File: src/rtl/alu_arbiter.sv
// Round-robin arbiter sharing one 32-bit ALU between two valid/ready requesters.
// Accepts one op at a time; the result is registered and held until the winning port consumes it.

module alu (
    input  logic [2:0]  op,
    input  logic [31:0] a,
    input  logic [31:0] b,
    output logic [31:0] out,
    output logic        zero
);
    always_comb begin
        out = 32'd0;
        case (op)
            3'b010:  out = a + b;
            3'b110:  out = a - b;
            3'b000:  out = a & b;
            3'b001:  out = a | b;
            3'b111:  out = {31'd0, $signed(a) < $signed(b)};
            default: out = 32'd0;
        endcase
    end

    assign zero = (out == 32'd0);
endmodule

module alu_arbiter #(
    parameter int WIDTH = 32,
    parameter int OPW   = 3
) (
    input  logic             clk,
    input  logic             rst_n,
    input  logic             req_valid0,
    input  logic             req_valid1,
    output logic             req_ready0,
    output logic             req_ready1,
    input  logic [OPW-1:0]   req_op0,
    input  logic [OPW-1:0]   req_op1,
    input  logic [WIDTH-1:0] req_a0,
    input  logic [WIDTH-1:0] req_a1,
    input  logic [WIDTH-1:0] req_b0,
    input  logic [WIDTH-1:0] req_b1,
    output logic             resp_valid0,
    output logic             resp_valid1,
    input  logic             resp_ready0,
    input  logic             resp_ready1,
    output logic [WIDTH-1:0] resp_out,
    output logic             resp_zero,
    output logic             resp_err,
    output logic             busy
);
    typedef enum logic [1:0] {IDLE, EXEC, RESP} state_t;

    state_t           state_q, state_d;
    logic             prio_q, prio_d;
    logic             gnt_q, gnt_d;
    logic [OPW-1:0]   op_q, op_d;
    logic [WIDTH-1:0] a_q, a_d;
    logic [WIDTH-1:0] b_q, b_d;
    logic [WIDTH-1:0] out_q, out_d;
    logic             zero_q, zero_d;
    logic             err_q, err_d;

    logic             win;
    logic             any_valid;
    logic             illegal;
    logic [OPW-1:0]   alu_op;
    logic [WIDTH-1:0] alu_out;
    logic             alu_zero;

    // Both valid: prio decides; otherwise the sole valid port wins.
    assign win       = (req_valid0 && req_valid1) ? prio_q : req_valid1;
    assign any_valid = req_valid0 || req_valid1;
    assign illegal   = (op_q == 3'b011) || (op_q == 3'b100) || (op_q == 3'b101);
    assign alu_op    = illegal ? 3'b000 : op_q;

    alu u_alu (
        .op   (alu_op),
        .a    (a_q),
        .b    (b_q),
        .out  (alu_out),
        .zero (alu_zero)
    );

    assign req_ready0  = (state_q == IDLE) && any_valid && !win;
    assign req_ready1  = (state_q == IDLE) && any_valid && win;
    assign resp_valid0 = (state_q == RESP) && !gnt_q;
    assign resp_valid1 = (state_q == RESP) && gnt_q;
    assign resp_out    = out_q;
    assign resp_zero   = zero_q;
    assign resp_err    = err_q;
    assign busy        = (state_q != IDLE);

    always_comb begin
        state_d = state_q;
        prio_d  = prio_q;
        gnt_d   = gnt_q;
        op_d    = op_q;
        a_d     = a_q;
        b_d     = b_q;
        out_d   = out_q;
        zero_d  = zero_q;
        err_d   = err_q;
        case (state_q)
            IDLE: begin
                if (any_valid) begin
                    gnt_d   = win;
                    op_d    = win ? req_op1 : req_op0;
                    a_d     = win ? req_a1  : req_a0;
                    b_d     = win ? req_b1  : req_b0;
                    state_d = EXEC;
                end
            end
            EXEC: begin
                out_d   = illegal ? '0 : alu_out;
                zero_d  = illegal ? 1'b1 : alu_zero;
                err_d   = illegal;
                state_d = RESP;
            end
            RESP: begin
                if (gnt_q ? resp_ready1 : resp_ready0) begin
                    prio_d  = !gnt_q;
                    state_d = IDLE;
                end
            end
            default: state_d = IDLE;
        endcase
    end

    always_ff @(posedge clk or negedge rst_n) begin
        if (!rst_n) begin
            state_q <= IDLE;
            prio_q  <= 1'b0;
            gnt_q   <= 1'b0;
            op_q    <= '0;
            a_q     <= '0;
            b_q     <= '0;
            out_q   <= '0;
            zero_q  <= 1'b0;
            err_q   <= 1'b0;
        end else begin
            state_q <= state_d;
            prio_q  <= prio_d;
            gnt_q   <= gnt_d;
            op_q    <= op_d;
            a_q     <= a_d;
            b_q     <= b_d;
            out_q   <= out_d;
            zero_q  <= zero_d;
            err_q   <= err_d;
        end
    end
endmodule

File: config.mk
export PLATFORM = ihp-sg13g2
export DESIGN_NAME = alu_arbiter
export DESIGN_NICKNAME = d
export VERILOG_FILES = /design/src/rtl/alu_arbiter.sv
export SDC_FILE = /design/constraint.sdc
export NUM_CORES = 1
export LEC_CHECK = 0
export BUFFER_PORTS_ARGS = -buffer_cell sg13g2_buf_2
export CAP_MARGIN = 5
export CELL_PAD_IN_SITES_DETAIL_PLACEMENT = 1
export CELL_PAD_IN_SITES_GLOBAL_PLACEMENT = 1
export CORE_MARGIN = 35
export CORE_UTILIZATION = 34
export CTS_BUF_LIST = sg13g2_buf_4 sg13g2_buf_8
export CTS_CLUSTER_DIAMETER = 60
export DETAILED_ROUTE_END_ITERATION = 12
export PLACE_DENSITY_LB_ADDON = 0.1
export SETUP_SLACK_MARGIN = 0.3
export SLEW_MARGIN = 30
export SYNTH_ARGS = -nofsm -noshare
export SYNTH_HDL_FRONTEND = slang
export SYNTH_SLANG_ARGS = --single-unit
File: constraint.sdc
create_clock -name clk -period 3.55 [get_ports clk]
set_clock_uncertainty 0.05 [all_clocks]
set_input_delay 0.355 -clock clk [delete_from_list [all_inputs] [get_ports clk]]
set_output_delay 0.355 -clock clk [all_outputs]
set_load 0.02 [all_outputs]
Word-level counts from Yosys, hierarchy flattened:

Cells that the tools add are included.

* flip-flop bits (word level): 105
* latch bits: 0
* bits in writable memories: 0
* memory bits (read-only): 0
* input bits: 140
* output and inout bits: 39
* logic and storage cells: 55
* memories kept: 0

* add/subtract/negate cells: 2
* multipliers: 0
* divide/modulo/power cells: 0
* magnitude comparators: 1
* equality and inequality tests: 11
* shift-type cells: 0
* multiplexer cells: 12
* bitwise logic cells: 2
* reductions and logical operators: 18

Operator list (number)
* $pmux W32 S5: 1
* $mux W32: 3
* $add A32 B32 Y32: 1
* $and A32 B32 Y32: 1
* $logic_not A32 Y1: 1
* $lt A32 B32 Y1: 1
* $or A32 B32 Y32: 1
* $sub A32 B32 Y32: 1
* $eq A3 B3 Y1 const B: 4
* $eq A3 B2 Y1 const B: 2
* $logic_and A1 B1 Y1: 6
* $mux W3: 2
* $pmux W2 S3: 1
* $reduce_and A2 Y1: 3
* $mux W2: 2
* $eq A3 B1 Y1 const B: 1
* $logic_not A3 Y1: 1
* $logic_or A1 B1 Y1: 3
* $mux W1: 3
* $eq A2 B1 Y1 const B: 1
* $eq A2 B2 Y1 const B: 1
* $logic_not A1 Y1: 2
* $logic_not A2 Y1: 1
* $ne A2 B1 Y1 const B: 1
* other kinds (2): 2

Depth between registers and ports, before layout:

Gate-level depths: netlist of run 1.

* depth in word-level cells: 8
* depth in mapped cells: 21

Hierarchy:

From an unflattened synthesis of run 1, not the netlist that was laid out.

* cells, all modules: 1424
* area total of the unflattened synthesis: 18126.8 um^2

Modules (own cells, without submodules)
* alu_arbiter: times used 1, cells an instance 576, area an instance 10020.9 um^2, sequential area each 5143.8 um^2
* alu: times used 1, cells an instance 848, area an instance 8105.9 um^2, sequential area each 0.0 um^2

Worst setup path after synthesis of run 1:

Ideal clock, no wire load.

* kind: flip-flop to flip-flop
* start point: reg a_q[0]
* end point: reg zero_q (netlist: resp_zero)
* data arrival time: 2.498 ns
* data required time: 3.373 ns
* setup slack: 0.875 ns
* stages on the path, launching flop included: 19
* period minus slack after synthesis: 2.675 ns
* cells stage by stage: dfrbpq_1 buf_8 nand2b_2 a221oi_1 a221oi_1 buf_4 a221oi_1 o21ai_1 a21o_1 a221oi_1 a21oi_1 mux2_1 nor4_1 and4_1 and4_1 and4_1 a21oi_1 or4_1 o21ai_1

* word-level cells in the longest chain between the ends: 4
* elaborated cells on any way between the ends: 8
* those cells by class: add/sub (2); order compare (1); mux (2); bitwise (2); reduce/logical (1)

RTL lines
* start: declaration: RTL line 57 `logic [WIDTH-1:0] a_q, a_d;`
* start signal: assignment: RTL line 135 `a_q <= '0;`
* start signal: assignment: RTL line 145 `a_q <= a_d;`
* $sub A32 B32 Y32, or another cell as far along: RTL line 15 `3'b110: out = a - b;`
* $pmux W32 S5 (*): RTL line 13 `case (op)`
* $logic_not A32 Y1 (*): RTL line 23 `assign zero = (out == 32'd0);`
* $mux W1 (*): RTL line 115 `zero_d = illegal ? 1'b1 : alu_zero;`
* end signal: assignment: RTL line 148 `zero_q <= zero_d;`
* end: declaration: RTL line 60 `logic zero_q, zero_d;`

Every way passes the cells marked *; elsewhere a longest branch is shown, timed or not.
A chain may end at the register's enable or synchronous reset.

Final worst setup path of run 1:

* start point: reg a_q[1]
* end point: reg zero_q (netlist: resp_zero)

The elaborated chain is that of the path after synthesis.

==> results of run 1 <==
-- repair_timing --
| item | 4_1_cts | 5_1_grt |
|---|---|---|
| gates resized for setup | 4 | 57 |
| setup buffers | 5 | 51 |
| pin swaps | 3 | 40 |
| endpoints found under the setup margin | 2 | 5 |
-- worst paths after layout --
kind,endpoint,from
worst min-delay path,resp_out[21],resp_out[21]
worst min register to register,resp_out[21],resp_out[21]
worst max-delay path,resp_zero,a_q[1]
min in group asynchronous,resp_out[0],rst_n
worst max register to register,resp_zero,a_q[1]
max in group asynchronous,b_q[12],rst_n
-- cell usage in the layout (no fill, tap or decap), types with 33 or more instances in the layout --
cell type  count
buf_2        196
inv_1         81
buf_1        190
nand3_1       49
o21ai_1      209
and2_1        40
a221oi_1      52
nor3_1        46
nand2_1      173
a21oi_1       73
dfrbpq_1      88
a22oi_1       63
mux2_1        33
nor2_1       114
-- metrics by stage --
step | setup WS [ps] | instances | hold WS [ps] | util
after CTS | 310.2 | 1667 | 212.9 | 0.3910
after detailed placement | 144.6 | 1638 | 227.3 | 0.3805
after global placement | 219.7 | 1638 | 225.3 | 0.3805
after global routing | 234.0 | 1718 | 225.1 | 0.4033
after floorplan | 875.3 | 1444 | 227.7 | -
final | 441.5 | 1718 | 234.1 | 0.4033
-- final cells by class --
cell class / count / area, um^2 / area share
Sequential cell: 105 / 5175 / 0.2513
Clock buffer: 17 / 401.0 / 0.01947
Inverter: 74 / 402.8 / 0.01956
Clock inverter: 7 / 38.10 / 0.001850
Multi-Input combinational cell: 1126 / 11350 / 0.5511
Timing Repair Buffer: 389 / 3228 / 0.1568
-- sequential cells by signal, summed over array words and instances (netlist names) --
signal	flops
resp_out	32
resp_zero	1
a_q	32
resp_err	1
prio_q	1
gnt_q	1
op_q	3
state_q	2
b_q	32
-- cells by family after synthesis --
| kind of cell | count (synthesis) |
|---|---|
| xor gates and xnor gates | 39 |
| DFF | 105 |
| muxes | 34 |
| buffers and inverters | 213 |
| AOI/OAI and AO/OA | 431 |
| and+or+nand+nor | 622 |
-- layer usage --
| layer | GRT usage | part of all wire | vias up |
|---|---|---|---|
| Metal5 | 0 | 0.00025 | - |
| Metal4 | 0.002164 | 0.038 | 2 |
| Metal3 | 0.1436 | 0.45 | 304 |
| Metal2 | 0.2030 | 0.51 | 5526 |
| Metal1 | - | - | 5740 |
-- worst register-to-register path: stages (launching register included) --
cell and delay, ps:
dfrbpq_2 220, buf_2 110, nand2b_1 90, a21oi_1 160, nor3_2 90, buf_1 80, o21ai_1 170, nand3_1 110
buf_2 130, a221oi_1 150, buf_2 130, o21ai_1 80, and4_1 160, nor4_2 280, nor4_1 120, nor4_2 240
a21oi_2 90, xor2_1 120, o21ai_1 100, or4_1 230, o21ai_1 80
==> run summary, run 1 <==
## Placed design
- number of buffers added on ports: 178
- global placer's final weighted congestion: 0.5320
- half-perimeter wire length after detailed placement: 50.12 mm
- placement-stage cell area: 19430 um^2

## Route
- Iteration-0 DRC Markers: 655
- DR DRC count: 0
- final wirelength: 60.94 mm
- WL/cell: 35.47 um
- Initial DRT Pass Iterations: 4
- Metal4 wire length: 2.317 mm
- vias per inst: 6.736
- Metal2 Wirelength: 30.90 mm
- Detail Route Metal3 WL: 27.71 mm
- via count: 11572
- Post-DRT Antenna Nets: 0

## Critical path
- CP endpoint kind: flip-flop
- slowest CP cell: nor4_2
- number of buffer and inverter stages on the critical path: 4
- biggest fanout along the worst timing path: 8
- library cell appearing most often on the critical path: o21ai_1
- cell family with the largest share of critical-path delay: simple AND/OR/NAND/NOR gates
- R2R setup slack: 440 ps
- required time at the worst-slack endpoint: 3620 ps
- worst path arrival time: 3180 ps
- cell depth of the worst setup path: 20
- Crit path largest cell delay: 280 ps
- cell count of the worst reg-to-reg path: 20
- worst-path cell chain: buf_2, nand2b_1, a21oi_1, nor3_2, buf_1, o21ai_1, nand3_1, buf_2, a221oi_1, buf_2, o21ai_1, and4_1, nor4_2, nor4_1, nor4_2, a21oi_2, xor2_1, o21ai_1, or4_1, o21ai_1
- nature of the critical path startpoint: flip-flop
- Setup Crit Path Kind: reg -> reg

## Clocking
- CTS HTree Levels: 4
- CTS Sinks: 105
- source-to-sink clock delay at the later pin of the worst-skew pair: 250 ps
- count of hold-fix buffers inserted at cts: 0
- clock-pin slew reported for the worst setup and hold paths after clock tree synthesis: 40 ps
- clock tree from TritonCTS: done
- CTS Buf Count: 17
- CTS root buf: buf_8
- Max clock buf depth: 2

## STA
- maximum clock rate: 321.7 MHz
- final worst path period share: 0.8756
- min Tclk post-route: 3109 ps
- number of max-slew violations in the final report: 0
- Hold Vio Cnt, Final: 0
- worst relative slew slack: 0.7910
- total negative slack: 0 ps
- max-fanout violation count: 1
- transition time at the pin with the least slew margin: 524.1 ps
- RSZ-0062 raised after global routing: true
- final setup violating endpoints: 0

## Logic synthesis
- commonest cells in the netlist: o21ai_1 (209), nand2_1 (176), nor2_1 (118), buf_1 (107), dfrbpq_1 (105)
- cell types with the largest area share after synthesis: dfrbpq_1 (29%), o21ai_1 (11%), nand2_1 (7.1%), nor2_1 (4.8%), buf_1 (4.3%)
- top flip-flop cell by instance count after synthesis: dfrbpq_1
- xor-xnor portion of the synthesized cell area: 0.03168
- synthesized-area fraction occupied by ao, oa, aoi and oai cells: 0.2471
- post-synth cell types: 37
- cell with the most instances after synthesis: o21ai_1
- number of warnings issued by yosys: 1
- sequential cell area fraction in the yosys report: 0.2879
- share of the synthesized area in the top cell type: 0.2879
- area of the mapped netlist: 17870 um^2
- syn_area_per_cell: 12.38 um^2
- synthesized netlist cell count: 1444
- cell taking the most area after synthesis: dfrbpq_1
- area share of and/or/nand/nor cells after synthesis: 0.3100
- combinational family with the most area after synthesis: simple AND/OR/NAND/NOR gates
- mux cell area share after synthesis: 0.03452
- synthesized flop and latch total: 105
- Synth Net Count: 1584

## Final layout
- layout cell share with drive strength beyond 1: 0.1630
- Final nets: 1853
- area of all placed cells without fillers: 20590 um^2
- Area growth, synth to finish: 15.22%
- antenna diode count: 0
- total of fill cells in the finished design: 3932

## Outcome
- violated checks: fanout limit
- run status: complete, but fails checks

## GRT
- total congestion overflow: 0
- total routing resource utilization after global routing: 0.08577
- via count of the first global-routing pass: 11882
- initial antenna violation count: 0
- maximum number of pins on one net before global-route repair: 17
- wire length of the first global-routing pass: 88.38 mm

## Die
- width of the die: 299.3 um
- Die Y: 299.3 um
- placeable core area: 51060 um^2
- tap cell count: 0
- Die ar.: 89560 um^2
- starting density of the core: 0.3500
- std cell rows: 59
- count of pins on the block boundary: 179

## Hold path
- hold crit path type: reg -> reg
- hold depth: 2

## Run
- # Max-Cap Violations: 0

Power of run 1 is not shown: default switching activity piles up to over one toggle a cycle in this logic, so the estimate is an artifact.
==> run 2, diff against run 1 <==
==> constraint.sdc (replaced) <==
create_clock -name clk -period 3.55 [get_ports clk]
set_clock_uncertainty 0.05 [all_clocks]
set_input_delay 0.355 -clock clk [delete_from_list [all_inputs] [get_ports clk]]
set_output_delay 0.355 -clock clk [all_outputs]
set_load 0.05 [all_outputs]
==> run summary, run 2 (same netlist as run 1, synthesis figures left out) <==
## Clocking
- CTS HTree Levels: 4
- clock-pin slew reported for the worst setup and hold paths after clock tree synthesis: 40 ps
- CTS Buf Count: 17
- CTS Sinks: 105
- clock tree from TritonCTS: done
- source-to-sink clock delay at the later pin of the worst-skew pair: 260 ps
- Max clock buf depth: 2
- count of hold-fix buffers inserted at cts: 0
- CTS root buf: buf_8

## GRT
- total routing resource utilization after global routing: 0.08616
- total congestion overflow: 0
- via count of the first global-routing pass: 11770
- maximum number of pins on one net before global-route repair: 17
- wire length of the first global-routing pass: 88.41 mm
- initial antenna violation count: 0

## STA
- transition time at the pin with the least slew margin: 573.3 ps
- RSZ-0062 raised after global routing: false
- Hold Vio Cnt, Final: 0
- final worst path period share: 0.8809
- min Tclk post-route: 3127 ps
- maximum clock rate: 319.8 MHz
- final setup violating endpoints: 0
- total negative slack: 0 ps
- number of max-slew violations in the final report: 0
- max-fanout violation count: 1
- worst relative slew slack: 0.7714

## Critical path
- nature of the critical path startpoint: flip-flop
- Setup Crit Path Kind: reg -> reg
- biggest fanout along the worst timing path: 8
- worst path arrival time: 3210 ps
- CP endpoint kind: flip-flop
- required time at the worst-slack endpoint: 3630 ps

## Placed design
- total placed cells including tap cells: 1640
- half-perimeter wire length after detailed placement: 50.40 mm
- global placer's final weighted congestion: 0.5334
- number of buffers added on ports: 178

## Final layout
- Area growth, synth to finish: 15.15%
- layout cell share with drive strength beyond 1: 0.1609
- total of fill cells in the finished design: 3891
- multi-input gate area in the final layout: 11310 um^2
- antenna diode count: 0
- area occupied by registers: 5169 um^2
- non-filler instance count after layout: 1722
- most common library cell in the layout ignoring fill and taps: o21ai_1
- Final nets: 1857
- most frequent cells in the layout: o21ai_1 (209), buf_2 (201), buf_1 (189)
- final core utilization: 0.4030

## Die
- std cell rows: 59
- tap cell count: 0
- count of pins on the block boundary: 179
- Die Y: 299.3 um
- starting density of the core: 0.3500
- placeable core area: 51060 um^2
- width of the die: 299.3 um
- Die ar.: 89560 um^2

## Route
- WL/cell: 35.84 um
- Iteration-0 DRC Markers: 700
- final wirelength: 61.71 mm
- via count: 11660
- Post-DRT Antenna Nets: 0
- DR DRC count: 0
- Initial DRT Pass Iterations: 5
- vias per inst: 6.771

## Outcome
- run status: complete, but fails checks
- violated checks: fanout limit

## Run
- # Max-Cap Violations: 0

## Hold path
- hold crit path type: reg -> reg

## run 2: cell count changes in the layout (fill, tap and decap cells not counted), moves of 2 or more
cell	before	now
and4_1	11	9
and4_2	0	2
buf_2	196	201
dfrbpq_1	88	91
dfrbpq_2	17	14
nor4_1	32	35
nor4_2	18	15
## run 2: cell type report
cell class	count	share of cell area
Clock inverter	7	0.001852
Clock buffer	17	0.01949
Inverter	74	0.01957
Multi-Input combinational cell	1126	0.5496
Sequential cell	105	0.2512
Timing Repair Buffer	393	0.1583
## run 2: worst paths after layout
| path | startpoint | endpoint | slack [ps] | depth (start not counted) |
|---|---|---|---|---|
| min in group asynchronous | rst_n | a_q[28] | 300 | 1 |
| max in group asynchronous | rst_n | b_q[9] | 2310 | 4 |
| worst min register to register | resp_out[23] | resp_out[23] | 230 | 2 |
| worst max register to register | a_q[8] | resp_zero | 420 | 20 |
| worst max-delay path | a_q[8] | resp_zero | 420 | 20 |
| worst min-delay path | resp_out[23] | resp_out[23] | 230 | 2 |
## run 2: worst max-delay path: stages, from the launching register on
cell	delay [ps]
dfrbpq_1	280
nor2b_1	270
o21ai_1	170
nor3_1	160
o21ai_1	140
nand3_1	80
buf_2	120
a221oi_1	90
buf_2	120
o21ai_1	110
and4_2	250
nor4_2	60
buf_2	110
nor3_2	150
buf_2	130
nor4_1	60
nor4_2	130
and4_1	220
a21oi_2	70
or4_1	170
o21ai_1	80
## run 2: what timing repair did
| action | CTS | global route |
|---|---|---|
| setup buffers | 6 | 52 |
| pin swaps | 2 | 46 |
| gates resized for setup | 2 | 51 |
| setup endpoints to repair | 2 | 5 |
## run 2: metal layers
| layer | up-vias | wire, um | part of all wire | track usage |
|---|---|---|---|---|
| Metal5 | - | 2 | 0.000032 | 0 |
| Metal4 | 2 | 2357 | 0.038 | 0.001317 |
| Metal1 | 5750 | - | - | - |
| Metal3 | 309 | 27840 | 0.45 | 0.1429 |
| Metal2 | 5599 | 31510 | 0.51 | 0.2065 |
## run 2: through the flow
stage | setup slack (ps) | hold WS (ps) | area (um^2)
6_report | 422.7 | 232.7 | 20580
5_1_grt | 219.5 | 185.9 | 20580
4_1_cts | 303.0 | 212.3 | 19950
3_5_place_dp | 154.5 | 225.3 | 19440
3_3_place_gp | 221.5 | 225.6 | 19440
2_1_floorplan | 875.3 | 227.7 | 17870
Power of run 2 is left out for the same reason.
==> run 3, diff against run 2 <==
--- a/config.mk
+++ b/config.mk
@@ -14,7 +14,7 @@
 export CTS_BUF_LIST = sg13g2_buf_4 sg13g2_buf_8
 export CTS_CLUSTER_DIAMETER = 60
 export DETAILED_ROUTE_END_ITERATION = 12
-export PLACE_DENSITY_LB_ADDON = 0.1
+export PLACE_DENSITY = 0.76
 export SETUP_SLACK_MARGIN = 0.3
 export SLEW_MARGIN = 30
 export SYNTH_ARGS = -nofsm -noshare
==> run summary, run 3 (same netlist as run 1, synthesis figures left out) <==
## Route
- Iteration-0 DRC Markers: 816
- via count: 11682
- Initial DRT Pass Iterations: 5
- vias per inst: 6.872
- WL/cell: 35.18 um
- Post-DRT Antenna Nets: 0
- DR DRC count: 0
- final wirelength: 59.81 mm

## Clocking
- CTS root buf: buf_8
- CTS Sinks: 105
- clock-pin slew reported for the worst setup and hold paths after clock tree synthesis: 40 ps
- CTS HTree Levels: 4
- count of hold-fix buffers inserted at cts: 0
- CTS Buf Count: 17
- Max clock buf depth: 2
- clock tree from TritonCTS: done
- source-to-sink clock delay at the later pin of the worst-skew pair: 250 ps

## Critical path
- Setup Crit Path Kind: reg -> reg
- worst path arrival time: 3220 ps
- CP endpoint kind: flip-flop
- nature of the critical path startpoint: flip-flop
- required time at the worst-slack endpoint: 3620 ps
- cell family with the largest share of critical-path delay: simple AND/OR/NAND/NOR gates
- biggest fanout along the worst timing path: 7
- worst-path cell chain: nand2_2, a221oi_1, buf_2, nand4_1, nor2_2, buf_1, nor4_1, nor3_1, mux2_1, a221oi_1, or2_1, nand3b_1, nor4_2, and4_1, and4_1, a21oi_1, or4_1, o21ai_1
- number of buffer and inverter stages on the critical path: 2
- cell count of the worst reg-to-reg path: 18
- slowest CP cell: dfrbpq_1
- Crit path largest cell delay: 260 ps
- cell depth of the worst setup path: 18
- R2R setup slack: 400 ps

## Placed design
- global placer's final weighted congestion: 0.5431
- number of buffers added on ports: 178
- half-perimeter wire length after detailed placement: 48.84 mm

## Die
- tap cell count: 0
- std cell rows: 59
- starting density of the core: 0.3500
- width of the die: 299.3 um
- placeable core area: 51060 um^2
- count of pins on the block boundary: 179
- Die ar.: 89560 um^2
- Die Y: 299.3 um

## Final layout
- Final nets: 1835
- antenna diode count: 0
- final core utilization: 0.4001
- most common library cell in the layout ignoring fill and taps: o21ai_1
- most frequent cells in the layout: o21ai_1 (209), buf_2 (200), nand2_1 (174)
- Area growth, synth to finish: 14.33%
- layout cell share with drive strength beyond 1: 0.1600

## STA
- max-fanout violation count: 1
- RSZ-0062 raised after global routing: true
- min Tclk post-route: 3151 ps
- worst relative slew slack: 0.7845
- final worst path period share: 0.8876
- maximum clock rate: 317.4 MHz
- total negative slack: 0 ps
- final setup violating endpoints: 0
- number of max-slew violations in the final report: 0
- Hold Vio Cnt, Final: 0
- transition time at the pin with the least slew margin: 540.2 ps

## Power and ir drop
- P_leak: 1821 nW
- Max IR drop VDD: 14000 uV
- power density normalized to cell area: 485.3 nW/um^2

## Outcome
- violated checks: fanout limit
- run status: complete, but fails checks

## GRT
- total routing resource utilization after global routing: 0.08422
- maximum number of pins on one net before global-route repair: 17
- wire length of the first global-routing pass: 87.27 mm
- initial antenna violation count: 0
- via count of the first global-routing pass: 11596
- total congestion overflow: 0

## Hold path
- hold crit path type: reg -> reg
- hold depth: 2

## Run
- # Max-Cap Violations: 0

-- run 3: layout make-up --
type                       count  area, um^2
clock inverter                 7       38.10
fill                        3929       30630
clock buffer                  17       401.0
sequential                   105        5157
multi-input combinational   1126       11340
inverter                      74       402.8
timing repair buffer         371        3094
-- run 3: routing by layer --
layer,track usage,wire (um)
Metal5,0,18
Metal3,0.1357,26450
Metal2,0.2040,29780
Metal4,0.003998,3565
-- run 3: what timing repair did --
| action | CTS | global route |
|---|---|---|
| setup buffers | 11 | 40 |
| pin swaps | 11 | 38 |
| resized for setup | 6 | 44 |
| setup endpoints to repair | 2 | 4 |
| endpoints found under the hold margin | 0 | 0 |
-- run 3: path summary, 6_finish.rpt --
path | from | endpoint
max | a_q[6] | resp_zero
min in group asynchronous | rst_n | gnt_q
min | resp_out[17] | resp_out[17]
min reg2reg | resp_out[17] | resp_out[17]
max reg2reg | a_q[6] | resp_zero
max in group asynchronous | rst_n | a_q[13]
-- run 3: report_power, final --
part | switching [W] | internal [W]
registers | 0.000449 | 0.00234
clock network | 0.000328 | 0.000356
logic | 0.00409 | 0.00234
-- run 3: worst min-delay path, delay by kind of cell (launching register included) --
| kind | cells | cell delay, ps |
|---|---|---|
| compound gates | 1 | 40 |
| flops | 1 | 180 |
| simple gates | 1 | 40 |
-- run 3: metrics by stage --
step,cells,cell area (um^2),hold slack [ps],total power [W],worst slack [ps]
after floorplan,1444,17870,227.7,0.007027,875.3
after global placement,1625,19340,224.7,0.008536,166.8
after detailed placement,1625,19340,226.5,0.008710,7.653
after CTS,1660,19900,233.6,0.009502,306.3
after global routing,1700,20430,218.1,0.01063,222.7
final,1700,20430,233.6,0.009916,399.0
Note: power is estimated with default switching activity, not from simulation.
